<file path="src/rtl/serial_mag_comparator_if.sv">
// Handshake and operand bundle for the bit-serial magnitude comparator.
// The master issues compares; the slave (the comparator) returns the one-hot result.
interface serial_mag_comparator_if #(
    parameter int unsigned WIDTH = 8
);
    logic             start;
    logic [WIDTH-1:0] a_in;
    logic [WIDTH-1:0] b_in;
    logic             busy;
    logic             done;
    logic             gt;
    logic             eq;
    logic             lt;

    modport master (
        output start, a_in, b_in,
        input  busy, done, gt, eq, lt
    );

    modport slave (
        input  start, a_in, b_in,
        output busy, done, gt, eq, lt
    );
endinterface

</file>
<file path="src/rtl/serial_mag_comparator.sv">
// Bit-serial unsigned magnitude comparator: scans operands MSB first, one bit per clock,
// and reports a registered one-hot GT/EQ/LT result alongside a single-cycle done pulse.
module serial_mag_comparator #(
    parameter int unsigned WIDTH      = 8,
    parameter bit          EARLY_EXIT = 1'b1
) (
    input logic                   clk,
    input logic                   rst,
    serial_mag_comparator_if.slave bus
);

    localparam int unsigned IdxW = (WIDTH > 1) ? $clog2(WIDTH) : 1;

    typedef enum logic [1:0] {
        StIdle,
        StCompare,
        StDone
    } state_e;

    state_e           state_q;
    logic [WIDTH-1:0] a_q;
    logic [WIDTH-1:0] b_q;
    logic [IdxW-1:0]  idx_q;
    logic             found_q;
    logic             rec_gt_q;
    logic             busy_q;
    logic             done_q;
    logic             gt_q;
    logic             eq_q;
    logic             lt_q;

    logic bit_gt;
    logic bit_lt;
    logic bit_diff;
    logic last_bit;

    // 1-bit compare cell on the currently selected operand bit.
    always_comb begin
        bit_gt   = a_q[idx_q] & ~b_q[idx_q];
        bit_lt   = ~a_q[idx_q] & b_q[idx_q];
        bit_diff = bit_gt | bit_lt;
        last_bit = (idx_q == '0) || (EARLY_EXIT && bit_diff);
    end

    always_ff @(posedge clk) begin
        if (rst) begin
            state_q  <= StIdle;
            a_q      <= '0;
            b_q      <= '0;
            idx_q    <= '0;
            found_q  <= 1'b0;
            rec_gt_q <= 1'b0;
            busy_q   <= 1'b0;
            done_q   <= 1'b0;
            gt_q     <= 1'b0;
            eq_q     <= 1'b0;
            lt_q     <= 1'b0;
        end else begin
            done_q <= 1'b0;
            unique case (state_q)
                StIdle: begin
                    if (bus.start) begin
                        a_q      <= bus.a_in;
                        b_q      <= bus.b_in;
                        idx_q    <= IdxW'(WIDTH - 1);
                        found_q  <= 1'b0;
                        rec_gt_q <= 1'b0;
                        gt_q     <= 1'b0;
                        eq_q     <= 1'b0;
                        lt_q     <= 1'b0;
                        busy_q   <= 1'b1;
                        state_q  <= StCompare;
                    end
                end
                StCompare: begin
                    // Only the MSB-most difference is kept; later bits cannot override it.
                    if (!found_q && bit_diff) begin
                        found_q  <= 1'b1;
                        rec_gt_q <= bit_gt;
                    end
                    if (last_bit) begin
                        state_q <= StDone;
                        done_q  <= 1'b1;
                        gt_q    <= found_q ? rec_gt_q : bit_gt;
                        lt_q    <= found_q ? ~rec_gt_q : bit_lt;
                        eq_q    <= ~found_q & ~bit_diff;
                    end else begin
                        idx_q <= idx_q - IdxW'(1);
                    end
                end
                StDone: begin
                    busy_q  <= 1'b0;
                    state_q <= StIdle;
                end
                default: begin
                    state_q <= StIdle;
                end
            endcase
        end
    end

    assign bus.busy = busy_q;
    assign bus.done = done_q;
    assign bus.gt   = gt_q;
    assign bus.eq   = eq_q;
    assign bus.lt   = lt_q;

endmodule

</file>
<file path="src/flat_wrapper.sv">
// flat-port wrapper written by rule: the top's interface ports become plain ports
module serial_mag_comparator_flat 
#(
    parameter int unsigned WIDTH      = 8,
    parameter bit          EARLY_EXIT = 1'b1
)
  (clk, rst, bus_start, bus_a_in, bus_b_in, bus_busy, bus_done, bus_gt, bus_eq, bus_lt);
  serial_mag_comparator_if #(.WIDTH(WIDTH)) bus_i ();
  input logic clk;
  input logic rst;
  input wire logic [$bits(bus_i.start)-1:0] bus_start;
  input wire logic [$bits(bus_i.a_in)-1:0] bus_a_in;
  input wire logic [$bits(bus_i.b_in)-1:0] bus_b_in;
  output wire logic [$bits(bus_i.busy)-1:0] bus_busy;
  output wire logic [$bits(bus_i.done)-1:0] bus_done;
  output wire logic [$bits(bus_i.gt)-1:0] bus_gt;
  output wire logic [$bits(bus_i.eq)-1:0] bus_eq;
  output wire logic [$bits(bus_i.lt)-1:0] bus_lt;
  assign bus_i.start = bus_start;
  assign bus_i.a_in = bus_a_in;
  assign bus_i.b_in = bus_b_in;
  assign bus_busy = bus_i.busy;
  assign bus_done = bus_i.done;
  assign bus_gt = bus_i.gt;
  assign bus_eq = bus_i.eq;
  assign bus_lt = bus_i.lt;
  serial_mag_comparator #(.WIDTH(WIDTH), .EARLY_EXIT(EARLY_EXIT)) u_core (.clk(clk), .rst(rst), .bus(bus_i));
endmodule
</file>
<file path="config.mk">
export PLATFORM = ihp-sg13g2
export DESIGN_NAME = serial_mag_comparator_flat
export DESIGN_NICKNAME = d
export VERILOG_FILES = /design/src/rtl/serial_mag_comparator_if.sv /design/src/rtl/serial_mag_comparator.sv /design/src/flat_wrapper.sv
export SDC_FILE = /design/constraint.sdc
export NUM_CORES = 1
export LEC_CHECK = 0
export BUFFER_PORTS_ARGS = -buffer_cell sg13g2_buf_2
export CAP_MARGIN = 20
export CELL_PAD_IN_SITES_DETAIL_PLACEMENT = 0
export CELL_PAD_IN_SITES_GLOBAL_PLACEMENT = 1
export CORE_MARGIN = 30
export CORE_UTILIZATION = 45
export DETAILED_ROUTE_END_ITERATION = 10
export GPL_TIMING_DRIVEN = 0
export PLACE_DENSITY_LB_ADDON = 0.08
export SLEW_MARGIN = 30
export SYNTH_ARGS = -nofsm -noshare
export SYNTH_HDL_FRONTEND = slang
export SYNTH_SLANG_ARGS = --single-unit
</file>
<file path="constraint.sdc">
create_clock -name clk -period 1.55 [get_ports clk]
set_input_delay 0 -clock clk [delete_from_list [all_inputs] [get_ports clk]]
set_output_delay 0 -clock clk [all_outputs]
set_load 0.02 [all_outputs]
</file>
# After elaboration in Yosys (flattened, before gate mapping)
# Index checks and enable logic that the tools add are counted.
dict set report totals {
  reg_bits 28
  in_bits 19
  output_inout_bits 5
  elab_cells 69
}
dict set report op_classes {
  addsub 1
  order_cmp 1
  n_eq_ne 6
  mux 26
  n_bitwise 10
  reduce_logical 14
}
# operator n
set op_table {}
lappend op_table {{$mux W1} 12}
lappend op_table {{$pmux W1 S2} 6}
lappend op_table {{$reduce_and A3 Y1} 3}
lappend op_table {{$bmux W1 S3} 2}
lappend op_table {{$mux W3} 2}
lappend op_table {{$not A1 Y1} 6}
lappend op_table {{$pmux W3 S2} 1}
lappend op_table {{$reduce_and A2 Y1} 3}
lappend op_table {{$lt A3 B4 Y1 const B} 1}
lappend op_table {{$mux W2} 2}
lappend op_table {{$ne A2 B1 Y1 const B} 2}
lappend op_table {{$ne A2 B2 Y1 const B} 2}
lappend op_table {{$pmux W2 S2} 1}
lappend op_table {{$reduce_bool A2 Y1} 2}
lappend op_table {{$and A1 B1 Y1} 3}
lappend op_table {{$logic_not A3 Y1} 1}
lappend op_table {{$sub A3 B1 Y3 const B} 1}
lappend op_table {{$eq A2 B1 Y1 const B} 1}
lappend op_table {{$eq A2 B2 Y1 const B} 1}
lappend op_table {{$logic_not A2 Y1} 1}
lappend op_table {{$reduce_or A2 Y1} 1}
lappend op_table {{$logic_and A1 B1 Y1} 1}
lappend op_table {{$logic_not A1 Y1} 1}
lappend op_table {{$logic_or A1 B1 Y1} 1}
lappend op_table {{$or A1 B1 Y1} 1}

# Depth between registers and ports, before layout
# Gate-level depths: netlist of run 1.
dict set report depth {
  depth_word 9
  mapped_depth 7
  mapped_depth_nobuf 5
}

# Worst setup path after synthesis of run 1
# No wires, ideal clock.
dict set report synth_path {
  path_type {register to register}
  from {register u_core.idx_q[0]}
  to {register u_core.gt_q, in the netlist u_core.bus.gt}
  setup_ns 0.122
  arrival_time_ns 1.214
  t_required_ns 1.428
  slack_ns 0.214
  stages_incl_launch_ff 7
  path_buffers 1
  period_less_slack_ns 1.336
  cell_sequence {dfrbpq_1 -> buf_16 -> mux4_1 -> mux2_2 -> xnor2_1 -> a21o_2 -> mux2_1}
}
dict set report synth_between {
  elab_chain_len 8
  word_cells_on_any_way 16
  cone_classes {1 x eq/ne; 7 x mux; 5 x bitwise; 3 x reduce/logical}
}
# element line
set synth_rtl {}
lappend synth_rtl {{from (decl)} serial_mag_comparator.sv:23} ;# logic [IdxW-1:0] idx_q;
lappend synth_rtl {{from (signal assigned)} serial_mag_comparator.sv:65} ;# idx_q <= IdxW'(WIDTH - 1);
lappend synth_rtl {{from (signal assigned)} serial_mag_comparator.sv:88} ;# idx_q <= idx_q - IdxW'(1);
lappend synth_rtl {{$bmux W1 S3} {serial_mag_comparator.sv:39, serial_mag_comparator.sv:40}}
lappend synth_rtl {{$mux W1 (implied by the code)} {serial_mag_comparator.sv:39, serial_mag_comparator.sv:40}}
lappend synth_rtl {{$not A1 Y1 (on tied branches)} {serial_mag_comparator.sv:39, serial_mag_comparator.sv:40}}
lappend synth_rtl {{$and A1 B1 Y1 (on tied branches)} {serial_mag_comparator.sv:39, serial_mag_comparator.sv:40}}
lappend synth_rtl {{$or A1 B1 Y1} serial_mag_comparator.sv:41} ;# bit_diff = bit_gt | bit_lt;
lappend synth_rtl {{$logic_or A1 B1 Y1} serial_mag_comparator.sv:42} ;# last_bit = (idx_q == '0) || (EARLY_EXIT && bit_diff);
lappend synth_rtl {{$ne A2 B1 Y1 (no source line)} n/a}
lappend synth_rtl {{$reduce_and A3 Y1 (no source line)} n/a}
lappend synth_rtl {{to (signal assigned)} serial_mag_comparator.sv:84} ;# gt_q <= found_q ? rec_gt_q : bit_gt;
lappend synth_rtl {{to (decl)} serial_mag_comparator.sv:28} ;# logic gt_q;
# Parallel ways exist; a longest one is shown, timed or not. The select of a mux whose other input is x is not followed.
# A chain may end at the register's enable or synchronous reset.

# Final worst setup path of run 1
dict set report layout_path {
  from {register u_core.idx_q[0]}
  to {register u_core.idx_q[0]}
}
dict set report layout_between {
  elab_chain_len 8
  word_cells_on_any_way 16
  cone_classes {1 x add/sub; 1 x eq/ne; 6 x mux; 5 x bitwise; 3 x reduce/logical}
}
# element line
set layout_rtl {}
lappend layout_rtl {{$bmux W1 S3} {serial_mag_comparator.sv:39, serial_mag_comparator.sv:40}}
lappend layout_rtl {{$mux W1 (implied by the code)} {serial_mag_comparator.sv:39, serial_mag_comparator.sv:40}}
lappend layout_rtl {{$not A1 Y1 (on tied branches)} {serial_mag_comparator.sv:39, serial_mag_comparator.sv:40}}
lappend layout_rtl {{$and A1 B1 Y1 (on tied branches)} {serial_mag_comparator.sv:39, serial_mag_comparator.sv:40}}
lappend layout_rtl {{$or A1 B1 Y1} serial_mag_comparator.sv:41}
lappend layout_rtl {{$logic_or A1 B1 Y1} serial_mag_comparator.sv:42}
lappend layout_rtl {{$ne A2 B2 Y1 (no source line)} n/a}
lappend layout_rtl {{$reduce_and A3 Y1 (no source line)} n/a}
# Parallel ways exist; a longest one is shown, timed or not. The select of a mux whose other input is x is not followed.

==> impl_summary.log, run 1 <==
INFO  metric sequentialPowerShare = 0.642
INFO  metric via_count_of_the_first_global_routing_pass = 1301
INFO  metric clk-insertion-delay-late = around 190 ps
INFO  metric postLayoutCoreUtil = 0.606
INFO  metric nWellTaps = 0
INFO  metric leakage = roughly 160 nW
INFO  metric antennaDiodeCount = 0
INFO  metric die_h = roughly 140 um
INFO  metric grt.metal2_usage = 0.104
INFO  metric global_route_wire_length_before_repair = between 8000 and 9000 um
INFO  metric route.detailed.vias_per_inst = approximately 5.2
INFO  metric post_synth_num_cell_types = 24
INFO  metric hpwlAfterDp = a little under 4000 um
INFO  metric syn-cell-area = approximately 2700 um2
INFO  metric timing_worst_setup_path_type = reg2reg
INFO  metric post-synth-top-area-cell = sg13g2_dfrbpq_1
INFO  metric fin_total_pwr = roughly 1.7 mW
INFO  metric skew = about 2.1 ps
INFO  metric cts_buffer_depth = 2
INFO  metric gp_routability_congestion = a little under 0.5
INFO  metric setup_viol = 0
INFO  metric post-synth-top-count-cell = sg13g2_nand2_1
INFO  metric hold_class = in2reg
INFO  metric remaining_drc_errors = 0
INFO  metric num_vias = 1250
INFO  metric cts_buffers = 5
INFO  metric max-cap-violations = 0
INFO  metric drive_gt1_frac = 0.146
INFO  metric normalized_max_slew_margin = 0.902
INFO  metric clock_tree.root_cell = sg13g2_buf_4
INFO  metric irDropWorstVdd = between 0.003 and 0.004 V
INFO  metric power_frac_comb = 0.198
INFO  metric list_of_most_frequent_post_synthesis_cells = sg13g2_nand2_1 (39), sg13g2_dfrbpq_1 (28), sg13g2_a21oi_1 (22), sg13g2_buf_1 (9), sg13g2_nor2_1 (9)
INFO  metric endpoint_kind = flop
INFO  metric design.die.area = 18700 um2
INFO  metric h-tree-depth = 2
INFO  metric power.switching = approximately 320 uW
INFO  metric required = between 1500 and 2000 ps
INFO  metric dr.first_iter.drc_count = 49
INFO  metric critical_path_arrival = between 1000 and 1500 ps
INFO  metric holdWs = approximately 22 ps
INFO  metric largest_net_degree_at_the_start_of_global_routing = 9
INFO  metric fin_crit = between 1000 and 1500 ps
INFO  metric max_freq = about 700 MHz
INFO  metric power.switching_fraction = 0.194
INFO  metric detailed_routing_iterations_pass_1 = 4
INFO  metric cts_tree = done
INFO  metric std_cell_rows = 20
INFO  metric timing.critical_path.fanout_max = 8
INFO  metric postRouteAntennaNets = 0
INFO  metric cts_num_sinks = 28
INFO  metric finish.net_count = 260
INFO  metric design.portCount = 24
INFO  metric die_width = 137 um
INFO  metric path_clk_slew = 50 ps
INFO  metric synth-seq-cells = 28
INFO  metric grtUsagemetal4 = 0
INFO  metric gr-total-overflow = 0
INFO  metric drv_fanout = 0
INFO  metric cp_startpoint_kind = flop
INFO  metric floorplan.initialDensity = 0.459
INFO  metric yosys-top-cells-area = sg13g2_dfrbpq_1 (52%), sg13g2_nand2_1 (11%), sg13g2_a21oi_1 (7.5%)
INFO  metric metal3_usage = 0.0607
INFO  metric placement.io_buffers = 23
INFO  metric timing_hold_violations_final = 0
INFO  metric grt_most_used_layer = Metal2
INFO  metric syn_to_final_growth = 31.9%
INFO  metric drt-wirelength-per-cell = around 21 um
INFO  metric ys_dominant_reg_cell = sg13g2_dfrbpq_1
INFO  metric clockPowerShare = 0.160
INFO  metric antenna_found_initial = 0
INFO  metric run_status = finished clean
INFO  metric yosysSeqAreaShare = 0.517
INFO  metric tightest_slew = ~250 ps
INFO  metric routed_wl = approximately 5100 um
INFO  metric yosys.area.top_type_share = 0.517
INFO  metric unrepaired_setup_endpoints_after_global_routing = false
INFO  metric globalRouteTotalUtil = 0.0399
INFO  metric fillers = between 300 and 400
INFO  metric synth_cells = approximately 160
INFO  metric power-per-cell-area = ~480 nW/um2
INFO  metric max_transition_viols_final = 0
INFO  metric cellInternalPower = 1.34 mW
INFO  metric placeableCoreArea = approximately 5800 um2
INFO  metric synth_area_per_cell = approximately 17 um2
INFO  metric synthesis.yosys.warnings = 1
INFO  metric final.period_utilization = 0.924
[power by group through the flow]
stage	sequential, mW	combinational [mW]	clock, mW
global route	1.07	0.362	0.301
finish	1.07	0.331	0.266
CTS	1.07	0.323	0.276
global placement	1.08	0.272	0
detailed placement	1.08	0.289	0
floorplan	1.08	0.205	0
[cell usage in the layout, fill, tap and decap left out, drive strengths merged]
cell / n
nand2: 39
mux2: 4
a21o: 1
o21ai: 4
nand3: 2
dlygate4sd3: 16
inv: 7
or2: 2
dfrbpq: 28
nand4: 4
and2: 2
nand2b: 5
nor3: 2
xnor2: 1
a221oi: 4
nor2b: 3
nand3b: 1
buf: 51
a21oi: 22
tiehi: 28
mux4: 4
nor2: 9
[sequential cells by signal (all words and copies together) (netlist names)]
register	count
u_core.a_q	8
u_core.b_q	8
u_core.bus.busy	1
u_core.bus.done	1
u_core.bus.eq	1
u_core.bus.gt	1
u_core.bus.lt	1
u_core.found_q	1
u_core.idx_q	3
u_core.rec_gt_q	1
u_core.state_q	2
[cell type report]
| type | count | area, um2 | share of cell area |
|---|---|---|---|
| sequential | 28 | 1370 | 0.393 |
| tie | 28 | 203 | 0.0581 |
| multi-input combinational | 109 | 1100 | 0.314 |
| timing repair buffer | 51 | 575 | 0.165 |
| inverter | 7 | 38.1 | 0.0109 |
| buffer | 11 | 134 | 0.0384 |
| clock buffer | 5 | 72.6 | 0.0208 |
[cells by family (layout without fill, tap and decap cells)]
family                 count (synthesis)  in the layout  share of synthesized area
multiplexers                           8              8                     0.0856
AO/OA/AOI/OAI                         31             31                      0.116
other                                  1             28                    0.00274
buffers and inverters                 18             74                     0.0650
AND/OR/NAND/NOR                       69             69                      0.207
XOR/XNOR                               1              1                    0.00548
flip-flops                            28             28                      0.517
[metrics by stage]
stage	cells	setup TNS [ps]	instance area [um2]	setup WS, ps
2_1_floorplan	183	0	2850	214
3_3_place_gp	206	0	3060	63.3
3_5_place_dp	215	-1630	3120	-263
4_1_cts	238	0	3480	31.7
5_1_grt	239	0	3500	25.0
6_report	239	0	3500	118
[repair_timing]
action / CTS / global route
setup buffers: 2 / 1
gates resized for setup: 2 / 3
endpoints found under the hold margin: 16 / 0
pin swaps: 1 / 2
gates cloned: 0 / 0
endpoints found under the setup margin: 10 / 8
hold buffers: 16 / 0
[worst max-delay path, stage by stage (launching register included)]
cell and delay, ps:
sg13g2_dfrbpq_2 210, sg13g2_buf_16 70, sg13g2_buf_8 80, sg13g2_mux4_1 250
sg13g2_mux2_2 170, sg13g2_xnor2_1 170, sg13g2_buf_1 120, sg13g2_nand3_1 80
sg13g2_a221oi_1 150
[routing by layer]
metal	vias up	wire length (um)
Metal1	691	-
Metal2	540	2860
Metal3	19	2160
Metal4	0	114
Metal5	-	0
[final timing paths]
path,from,endpoint,slack [ps],depth (start not counted)
hold reg to reg,u_core.b_q[6]$_SDFFE_PP0P_,u_core.b_q[6]$_SDFFE_PP0P_,300,2
setup reg to reg,u_core.idx_q[0]$_SDFFE_PP0P_,u_core.idx_q[0]$_SDFFE_PP0P_,120,8
setup / recovery,u_core.idx_q[0]$_SDFFE_PP0P_,u_core.idx_q[0]$_SDFFE_PP0P_,120,8
hold / removal,rst,u_core.bus.eq$_SDFFE_PP0P_,20,4
No activity file was read; power rests on OpenSTA's default activity.
==> inputs of run 2 (changes only) <==
--- a/config.mk
+++ b/config.mk
@@ -10,9 +10,10 @@
 export CELL_PAD_IN_SITES_DETAIL_PLACEMENT = 0
 export CELL_PAD_IN_SITES_GLOBAL_PLACEMENT = 1
 export CORE_MARGIN = 30
-export CORE_UTILIZATION = 45
+export CORE_UTILIZATION = 41
 export DETAILED_ROUTE_END_ITERATION = 10
 export GPL_TIMING_DRIVEN = 0
+export MAX_ROUTING_LAYER = Metal4
 export PLACE_DENSITY_LB_ADDON = 0.08
 export SLEW_MARGIN = 30
 export SYNTH_ARGS = -nofsm -noshare
==> constraint.sdc (replaced) <==
create_clock -name clk -period 1.3 [get_ports clk]
set_input_delay 0 -clock clk [delete_from_list [all_inputs] [get_ports clk]]
set_output_delay 0 -clock clk [all_outputs]
set_load 0.02 [all_outputs]
==> run 2 against run 1 <==
Net effect:
- cell area up 3.2%
- worst setup slack worse by 120 ps
- maximum frequency up 10%
- via count up 0.48%
- register-to-register slack worse by 120 ps
- critical path type unchanged
- critical endpoint is now u_core.bus.gt$_SDFFE_PP0P_
- highest routed layer unchanged
==> impl_summary.log, run 2 (synthesis results as in run 1) <==
INFO  metric worst-path-stages = 7 (-1)
INFO  metric unrepaired_setup_endpoints_after_global_routing = true
INFO  metric r2r_slack = 0.4 ps (-120 ps)
INFO  metric nWellTaps = 0 (unchanged)
INFO  metric via_count_of_the_first_global_routing_pass = 1363 (+4.8%)
INFO  metric largest_net_degree_at_the_start_of_global_routing = 9 (unchanged)
INFO  metric timing_worst_setup_path_type = reg2reg
INFO  metric worst_setup_path_endpoint = u_core.bus.gt$_SDFFE_PP0P_
INFO  metric cts_tree = done
INFO  metric detailed_routing_iterations_pass_1 = 4 (unchanged)
INFO  metric syn_to_final_growth = 36.1%
INFO  metric route.detailed.vias_per_inst = 5.02 (-3.9%)
INFO  metric cellInternalPower = 1.66 mW (+23%)
INFO  metric die_width = 140 um (+2.7%)
INFO  metric regToRegEndpoint = u_core.bus.gt$_SDFFE_PP0P_
INFO  metric power.switching = 416 uW (+29%)
INFO  metric cp_startpoint_kind = flop
INFO  metric required = 1390 ps (-220 ps)
INFO  metric power-per-cell-area = 575 nW/um2 (+21%)
INFO  metric finish.net_count = 268 (+3.1%)
INFO  metric timing_hold_violations_final = 0 (unchanged)
INFO  metric worstReg2RegStart = u_core.idx_q[0]$_SDFFE_PP0P_
INFO  metric wl_metal2 = 3140 um (+9.7%)
INFO  metric irDropWorstVdd = 0.00499 V (+54%)
INFO  metric sequentialPowerShare = 0.616 (-0.026)
INFO  metric worst_path_slowest_cell = sg13g2_mux4_1
INFO  metric leakage = 189 nW (+20%)
INFO  metric setup.worst_path.start = u_core.idx_q[0]$_SDFFE_PP0P_
INFO  metric layout_common_cells = sg13g2_nand2_1 (39), sg13g2_buf_1 (28), sg13g2_tiehi (28)
INFO  metric critical_path_arrival = 1380 ps (-110 ps)
INFO  metric remaining_drc_errors = 0 (unchanged)
INFO  metric normalized_max_slew_margin = 0.888 (-0.0135)
INFO  metric final.period_utilization = 1.00 (+0.0760)
INFO  metric wl_metal3 = 2170 um (+0.37%)
INFO  metric cts_buffers = 5 (unchanged)
INFO  metric postRouteAntennaNets = 0 (unchanged)
INFO  metric max_freq = 769 MHz (+10%)
INFO  metric dr.max_layer_used = Metal4
INFO  metric hold_class = in2reg
INFO  metric critical_path.n_buffers_inverters = 2 (-1)
INFO  metric path_delay_family = multiplexers
INFO  metric cts_buffer_depth = 2 (unchanged)
INFO  metric gp_routability_congestion = 0.595 (+22%)
INFO  metric setup_viol = 0 (unchanged)
INFO  metric routed_wl = 5390 um (+5.0%)
INFO  metric clk-insertion-delay-late = 200 ps (about the same)
INFO  metric gr-total-overflow = 0 (unchanged)
INFO  metric max_transition_viols_final = 0 (unchanged)
INFO  metric final_area = 3610 um2 (+3.2%)
INFO  metric path_clk_slew = 50 ps (about the same)
INFO  metric cell_area_reported_after_detailed_placement = 3120 um2 (about the same)
INFO  metric die_h = 140 um (+2.7%)
INFO  metric placement.io_buffers = 23 (unchanged)
INFO  metric power.switching_fraction = 0.201 (+0.00681)
INFO  metric num_vias = 1256 (+0.48%)
INFO  metric cts_num_sinks = 28 (unchanged)
INFO  metric skew = 3.49 ps (+1.36 ps)
INFO  metric endpoint_kind = flop
INFO  metric clockPowerShare = 0.173 (+0.013)
INFO  metric antennaDiodeCount = 0 (unchanged)
INFO  metric drt-wirelength-per-cell = 21.6 um (+0.34%)
INFO  metric top_regs = u_core.a_q (8), u_core.b_q (8), u_core.idx_q (3)
INFO  metric inst_count_dp = 215 (unchanged)
INFO  metric hpwlAfterDp = 4130 um (+6.4%)
INFO  metric timing.critical_path.fanout_max = 6 (-2)
INFO  metric design.portCount = 24 (unchanged)
INFO  metric drive_gt1_frac = 0.160 (+0.0136)
INFO  metric wl_metal4 = 83 um (-27%)
INFO  metric global_route_wire_length_before_repair = 8560 um (+6.0%)
INFO  metric placeableCoreArea = 6360 um2 (+10%)
INFO  metric antenna_found_initial = 0 (unchanged)
INFO  metric globalRouteTotalUtil = 0.0538 (+0.0140)
INFO  metric dr.first_iter.drc_count = 45 (-8.2%)
INFO  metric max-cap-violations = 0 (unchanged)
INFO  metric crit_chain = buf_16, mux4_1, mux2_2, xnor2_1, buf_2, a21o_2, mux2_1
INFO  metric power_frac_comb = 0.211 (+0.013)
INFO  metric run_status = finished clean
INFO  metric design.die.area = 19700 um2 (+5.4%)
INFO  metric drv_fanout = 0 (unchanged)
INFO  metric fin_crit = 1300 ps (-132 ps)
INFO  metric mostFrequentLayoutCell = sg13g2_nand2_1
INFO  metric h-tree-depth = 2 (unchanged)
INFO  metric critical_path.max_stage_delay = 230 ps (-20 ps)
INFO  metric finalNonFillerCells = 250 (+4.6%)
INFO  metric tightest_slew = 280 ps (+33.8 ps)
INFO  metric clock_tree.root_cell = sg13g2_buf_4
INFO  metric worstRegToRegCells = 7 (-1)
INFO  metric floorplan.initialDensity = 0.417 (-0.0428)
INFO  metric std_cell_rows = 21 (+5.0%)
INFO  metric postLayoutCoreUtil = 0.567 (-0.0391)
-- run 2: changes by cell type in the layout (fill, tap and decap cells not counted) --
cell	previous run	this run
sg13g2_nor2_2	0	2
sg13g2_buf_2	24	25
sg13g2_a21oi_1	22	21
sg13g2_buf_8	2	3
sg13g2_buf_1	19	28
sg13g2_a21oi_2	0	1
sg13g2_nor2_1	9	7
-- run 2: final cells by class --
type | count | area, um2
Fill cell | 371 | 2760
Sequential cell | 28 | 1370
Multi-Input combinational cell | 109 | 1110
Timing Repair Buffer | 60 | 697
Tie cell | 28 | 203
Clock buffer | 8 | 94.3
Buffer | 10 | 88.9
Inverter | 7 | 38.1
-- run 2: power groups by stage --
stage	logic, mW	registers [mW]	clock network (mW)
detailed placement	0.348	1.29	0
finish	0.439	1.28	0.359
global placement	0.327	1.29	0
floorplan	0.245	1.29	0
global route	0.477	1.28	0.397
CTS	0.401	1.28	0.370
-- run 2: worst min-delay path: stages --
cell            delay, ps
sg13g2_buf_2           70
sg13g2_nor2_1          30
sg13g2_nand4_1         40
sg13g2_o21ai_1         40
-- run 2: metrics by stage --
step / TNS [ps] / worst slack [ps] / total power, mW / hold WS, ps
floorplan: -3.05 / -1.52 / 1.54 / 106
global placement: -635 / -157 / 1.62 / 171
detailed placement: -4040 / -496 / 1.64 / 176
CTS: -34.7 / -20.9 / 2.05 / 9.23
global route: -291 / -49.2 / 2.15 / 13.9
finish: 0 / 0.352 / 2.07 / 15.1
-- run 2: worst min-delay path by stage --
| stage | startpoint | slack (ps) | endpoint | depth (start not counted) |
|---|---|---|---|---|
| 2_1_floorplan | bus_a_in[0] | 110 | u_core.a_q[0]$_SDFFE_PP0P_ | 2 |
| 3_3_place_gp | bus_b_in[1] | 170 | u_core.b_q[1]$_SDFFE_PP0P_ | 3 |
| 3_5_place_dp | bus_a_in[6] | 180 | u_core.a_q[6]$_SDFFE_PP0P_ | 3 |
| 4_1_cts | rst | 9 | u_core.bus.eq$_SDFFE_PP0P_ | 4 |
| 5_1_grt | rst | 10 | u_core.bus.eq$_SDFFE_PP0P_ | 4 |
| 6_report | rst | 20 | u_core.bus.eq$_SDFFE_PP0P_ | 4 |
-- run 2: timing repair --
action | in CTS | in global routing
hold endpoints to repair | 16 | 0
pin swaps | 3 | 5
setup buffers | 8 | 4
hold buffers | 16 | 0
setup endpoints to repair | 11 | 10
resized for setup | 5 | 4
-- run 2: per-layer routing --
layer | vias to the layer above | GRT usage
Metal1 | 709 | -
Metal2 | 533 | 0.0990
Metal4 | 0 | 0
Metal3 | 14 | 0.0605
Metal5 | - | -
==> inputs of run 3 (changes only) <==
--- a/config.mk
+++ b/config.mk
@@ -9,8 +9,10 @@
 export CAP_MARGIN = 20
 export CELL_PAD_IN_SITES_DETAIL_PLACEMENT = 0
 export CELL_PAD_IN_SITES_GLOBAL_PLACEMENT = 1
+export CORE_ASPECT_RATIO = 1.4
 export CORE_MARGIN = 30
 export CORE_UTILIZATION = 41
+export CTS_CLUSTER_SIZE = 4
 export DETAILED_ROUTE_END_ITERATION = 10
 export GPL_TIMING_DRIVEN = 0
 export MAX_ROUTING_LAYER = Metal4
==> run 3 against run 2 <==
Net effect:
- the run now ends with negative setup slack unresolved
- worst setup slack lost 100 ps
- maximum frequency shrank 7.4%
- routed wire length grew 0.56%
- largest cell class unchanged
- final cell count is the same
- sequential power is essentially flat
- first-iteration DRC count grew 33%
==> impl_summary.log, run 3 (synthesis results as in run 1) <==
INFO  metric cts_buffers = 5 (unchanged)
INFO  metric path_clk_slew = 50 ps (about the same)
INFO  metric setup_viol = 8 (+8)
INFO  metric clockPowerShare = 0.172 (about the same)
INFO  metric timing_worst_setup_path_type = reg2reg
INFO  metric finalNonFillerCells = 250 (unchanged)
INFO  metric num_vias = 1301 (+3.6%)
INFO  metric holdWs = 32.1 ps (+17.0 ps)
INFO  metric hpwlAfterDp = 4290 um (+4.0%)
INFO  metric postLayoutCoreUtil = 0.560 (-0.00658)
INFO  metric drt-wirelength-per-cell = 21.7 um (+0.56%)
INFO  metric syn_to_final_growth = 35.2%
INFO  metric dp_worst_setup_slack = -463 ps (+32.9 ps)
INFO  metric power_frac_comb = 0.203 (-0.008)
INFO  metric wl_metal4 = 112 um (+35%)
INFO  metric final_area = 3580 um2 (-0.65%)
INFO  metric routed_wl = 5420 um (+0.56%)
INFO  metric cellInternalPower = 1.64 mW (-1.1%)
INFO  metric gr-total-overflow = 0 (unchanged)
INFO  metric totalNegativeSetupSlack = -364 ps (-364 ps)
INFO  metric irDropWorstVdd = 0.00573 V (+15%)
INFO  metric cts_num_sinks = 28 (unchanged)
INFO  metric critical_path_arrival = 1450 ps (+70 ps)
INFO  metric drive_gt1_frac = 0.148 (-0.0120)
INFO  metric power.switching_fraction = 0.198 (-0.00234)
INFO  metric drv_fanout = 0 (unchanged)
INFO  metric nWellTaps = 0 (unchanged)
INFO  metric tightest_slew = 265 ps (-14.6 ps)
INFO  metric detailed_routing_iterations_pass_1 = 4 (unchanged)
INFO  metric run_status = finished with violations
INFO  metric multi_input_area = 1110 um2 (-0.33%)
INFO  metric antennaDiodeCount = 0 (unchanged)
INFO  metric std_cell_rows = 25 (+19%)
INFO  metric top_regs = u_core.a_q (8), u_core.b_q (8), u_core.idx_q (3)
INFO  metric skew = 4.36 ps (+0.870 ps)
INFO  metric sequentialPowerShare = 0.625 (+0.009)
INFO  metric design.die.area = 19900 um2 (+0.69%)
INFO  metric max-cap-violations = 0 (unchanged)
INFO  metric gp_routability_congestion = 0.597 (+0.40%)
INFO  metric h-tree-depth = 2 (unchanged)
INFO  metric power-per-cell-area = 571 nW/um2 (-0.70%)
INFO  metric finish.net_count = 268 (unchanged)
INFO  metric dr.first_iter.drc_count = 60 (+33%)
INFO  metric wl_metal2 = 3210 um (+2.1%)
INFO  metric final.period_utilization = 1.08 (+0.0804)
INFO  metric globalRouteTotalUtil = 0.0555 (+0.00169)
INFO  metric design.portCount = 24 (unchanged)
INFO  metric failed_checks = negative setup slack
INFO  metric layout_common_cells = sg13g2_nand2_1 (39), sg13g2_buf_1 (31), sg13g2_tiehi (28)
INFO  metric largest_net_degree_at_the_start_of_global_routing = 9 (unchanged)
INFO  metric fin_ws = -104 ps (-105 ps)
INFO  metric fin_total_pwr = 2.05 mW (-1.3%)
INFO  metric route.detailed.vias_per_inst = 5.20 (+3.6%)
INFO  metric cts_tree = done
INFO  metric required = 1350 ps (-40 ps)
INFO  metric via_count_of_the_first_global_routing_pass = 1364 (+0.073%)
INFO  metric normalized_max_slew_margin = 0.894 (+0.00583)
INFO  metric antenna_found_initial = 0 (unchanged)
INFO  metric seqCellArea = 1370 um2 (unchanged)
INFO  metric placement.io_buffers = 23 (unchanged)
INFO  metric timing.critical_path.fanout_max = 6 (unchanged)
INFO  metric hold_class = in2reg
INFO  metric mostFrequentLayoutCell = sg13g2_nand2_1
INFO  metric leakage = 194 nW (+2.4%)
INFO  metric inst_count_dp = 215 (unchanged)
INFO  metric die_h = 155 um (+10%)
INFO  metric clock_tree.root_cell = sg13g2_buf_4
INFO  metric fin_crit = 1400 ps (+105 ps)
INFO  metric postRouteAntennaNets = 0 (unchanged)
INFO  metric clk-insertion-delay-late = 200 ps (about the same)
INFO  metric die_width = 128 um (-8.9%)
INFO  metric wl_metal3 = 2100 um (-3.0%)
INFO  metric cp_startpoint_kind = flop
INFO  metric power.switching = 406 uW (-2.5%)
INFO  metric remaining_drc_errors = 0 (unchanged)
INFO  metric fillers = 363 (-2.2%)
INFO  metric global_route_wire_length_before_repair = 8720 um (+1.9%)
INFO  metric max_freq = 712 MHz (-7.4%)
INFO  metric r2r_slack = -100 ps (-100 ps)
INFO  metric cell_area_reported_after_detailed_placement = 3120 um2 (unchanged)
INFO  metric endpoint_kind = flop
INFO  metric max_transition_viols_final = 0 (unchanged)
INFO  metric placeableCoreArea = 6400 um2 (+0.51%)
INFO  metric timing_hold_violations_final = 0 (unchanged)
INFO  metric cts_buffer_depth = 2 (unchanged)
INFO  metric floorplan.initialDensity = 0.414 (-0.00213)
INFO  metric unrepaired_setup_endpoints_after_global_routing = true
==> run 3: cell types whose count changed in the layout (fill, tap and decap cells not counted) <==
cell,change
sg13g2_a21oi_1,+1
sg13g2_a21oi_2,-1
sg13g2_and2_1,-1
sg13g2_buf_1,+3
sg13g2_buf_8,-1
sg13g2_and2_2,+1
sg13g2_buf_2,-2
==> run 3: final cells by class <==
| class | instances | area share |
|---|---|---|
| clock buffer | 8 | 0.0263 |
| buffer | 10 | 0.0248 |
| timing repair buffer | 60 | 0.189 |
| inverter | 7 | 0.0106 |
| sequential | 28 | 0.383 |
| tie | 28 | 0.0567 |
| multi-input combinational | 109 | 0.309 |
==> run 3: routing by layer <==
layer | part of all wire | track usage
Metal2 | 0.59 | 0.109
Metal3 | 0.39 | 0.0570
Metal4 | 0.021 | 0
Metal5 | 0 | -
==> run 3: power groups by stage <==
| stage | Combinational (mW) | Sequential (mW) | Clock (mW) |
|---|---|---|---|
| after global placement | 0.326 | 1.29 | 0 |
| after floorplan | 0.245 | 1.29 | 0 |
| after global routing | 0.455 | 1.28 | 0.395 |
| final | 0.415 | 1.28 | 0.353 |
| after CTS | 0.394 | 1.28 | 0.365 |
| after detailed placement | 0.348 | 1.30 | 0 |
==> run 3: worst paths after layout <==
kind / startpoint / endpoint / cells past startpoint
hold reg to reg: u_core.b_q[6]$_SDFFE_PP0P_ / u_core.b_q[6]$_SDFFE_PP0P_ / 2
setup / recovery: u_core.idx_q[0]$_SDFFE_PP0P_ / u_core.idx_q[0]$_SDFFE_PP0P_ / 7
hold / removal: rst / u_core.bus.eq$_SDFFE_PP0P_ / 4
setup reg to reg: u_core.idx_q[0]$_SDFFE_PP0P_ / u_core.idx_q[0]$_SDFFE_PP0P_ / 7
==> run 3: critical path, cell delays in order (launching register included) <==
cell and delay, ps:
sg13g2_dfrbpq_2 210, sg13g2_buf_16 80, sg13g2_mux4_1 230, sg13g2_mux2_2 150, sg13g2_xnor2_1 200, sg13g2_buf_1 130, sg13g2_nand3_1 80, sg13g2_a221oi_1 170
==> run 3: what timing repair did <==
item / 4_1_cts / 5_1_grt
hold buffers: 16 / 0
pin swaps: 5 / 6
resized for setup: 5 / 4
hold endpoints to repair: 16 / 0
setup endpoints to repair: 11 / 10
cloned: 0 / 0
setup buffers: 8 / 5
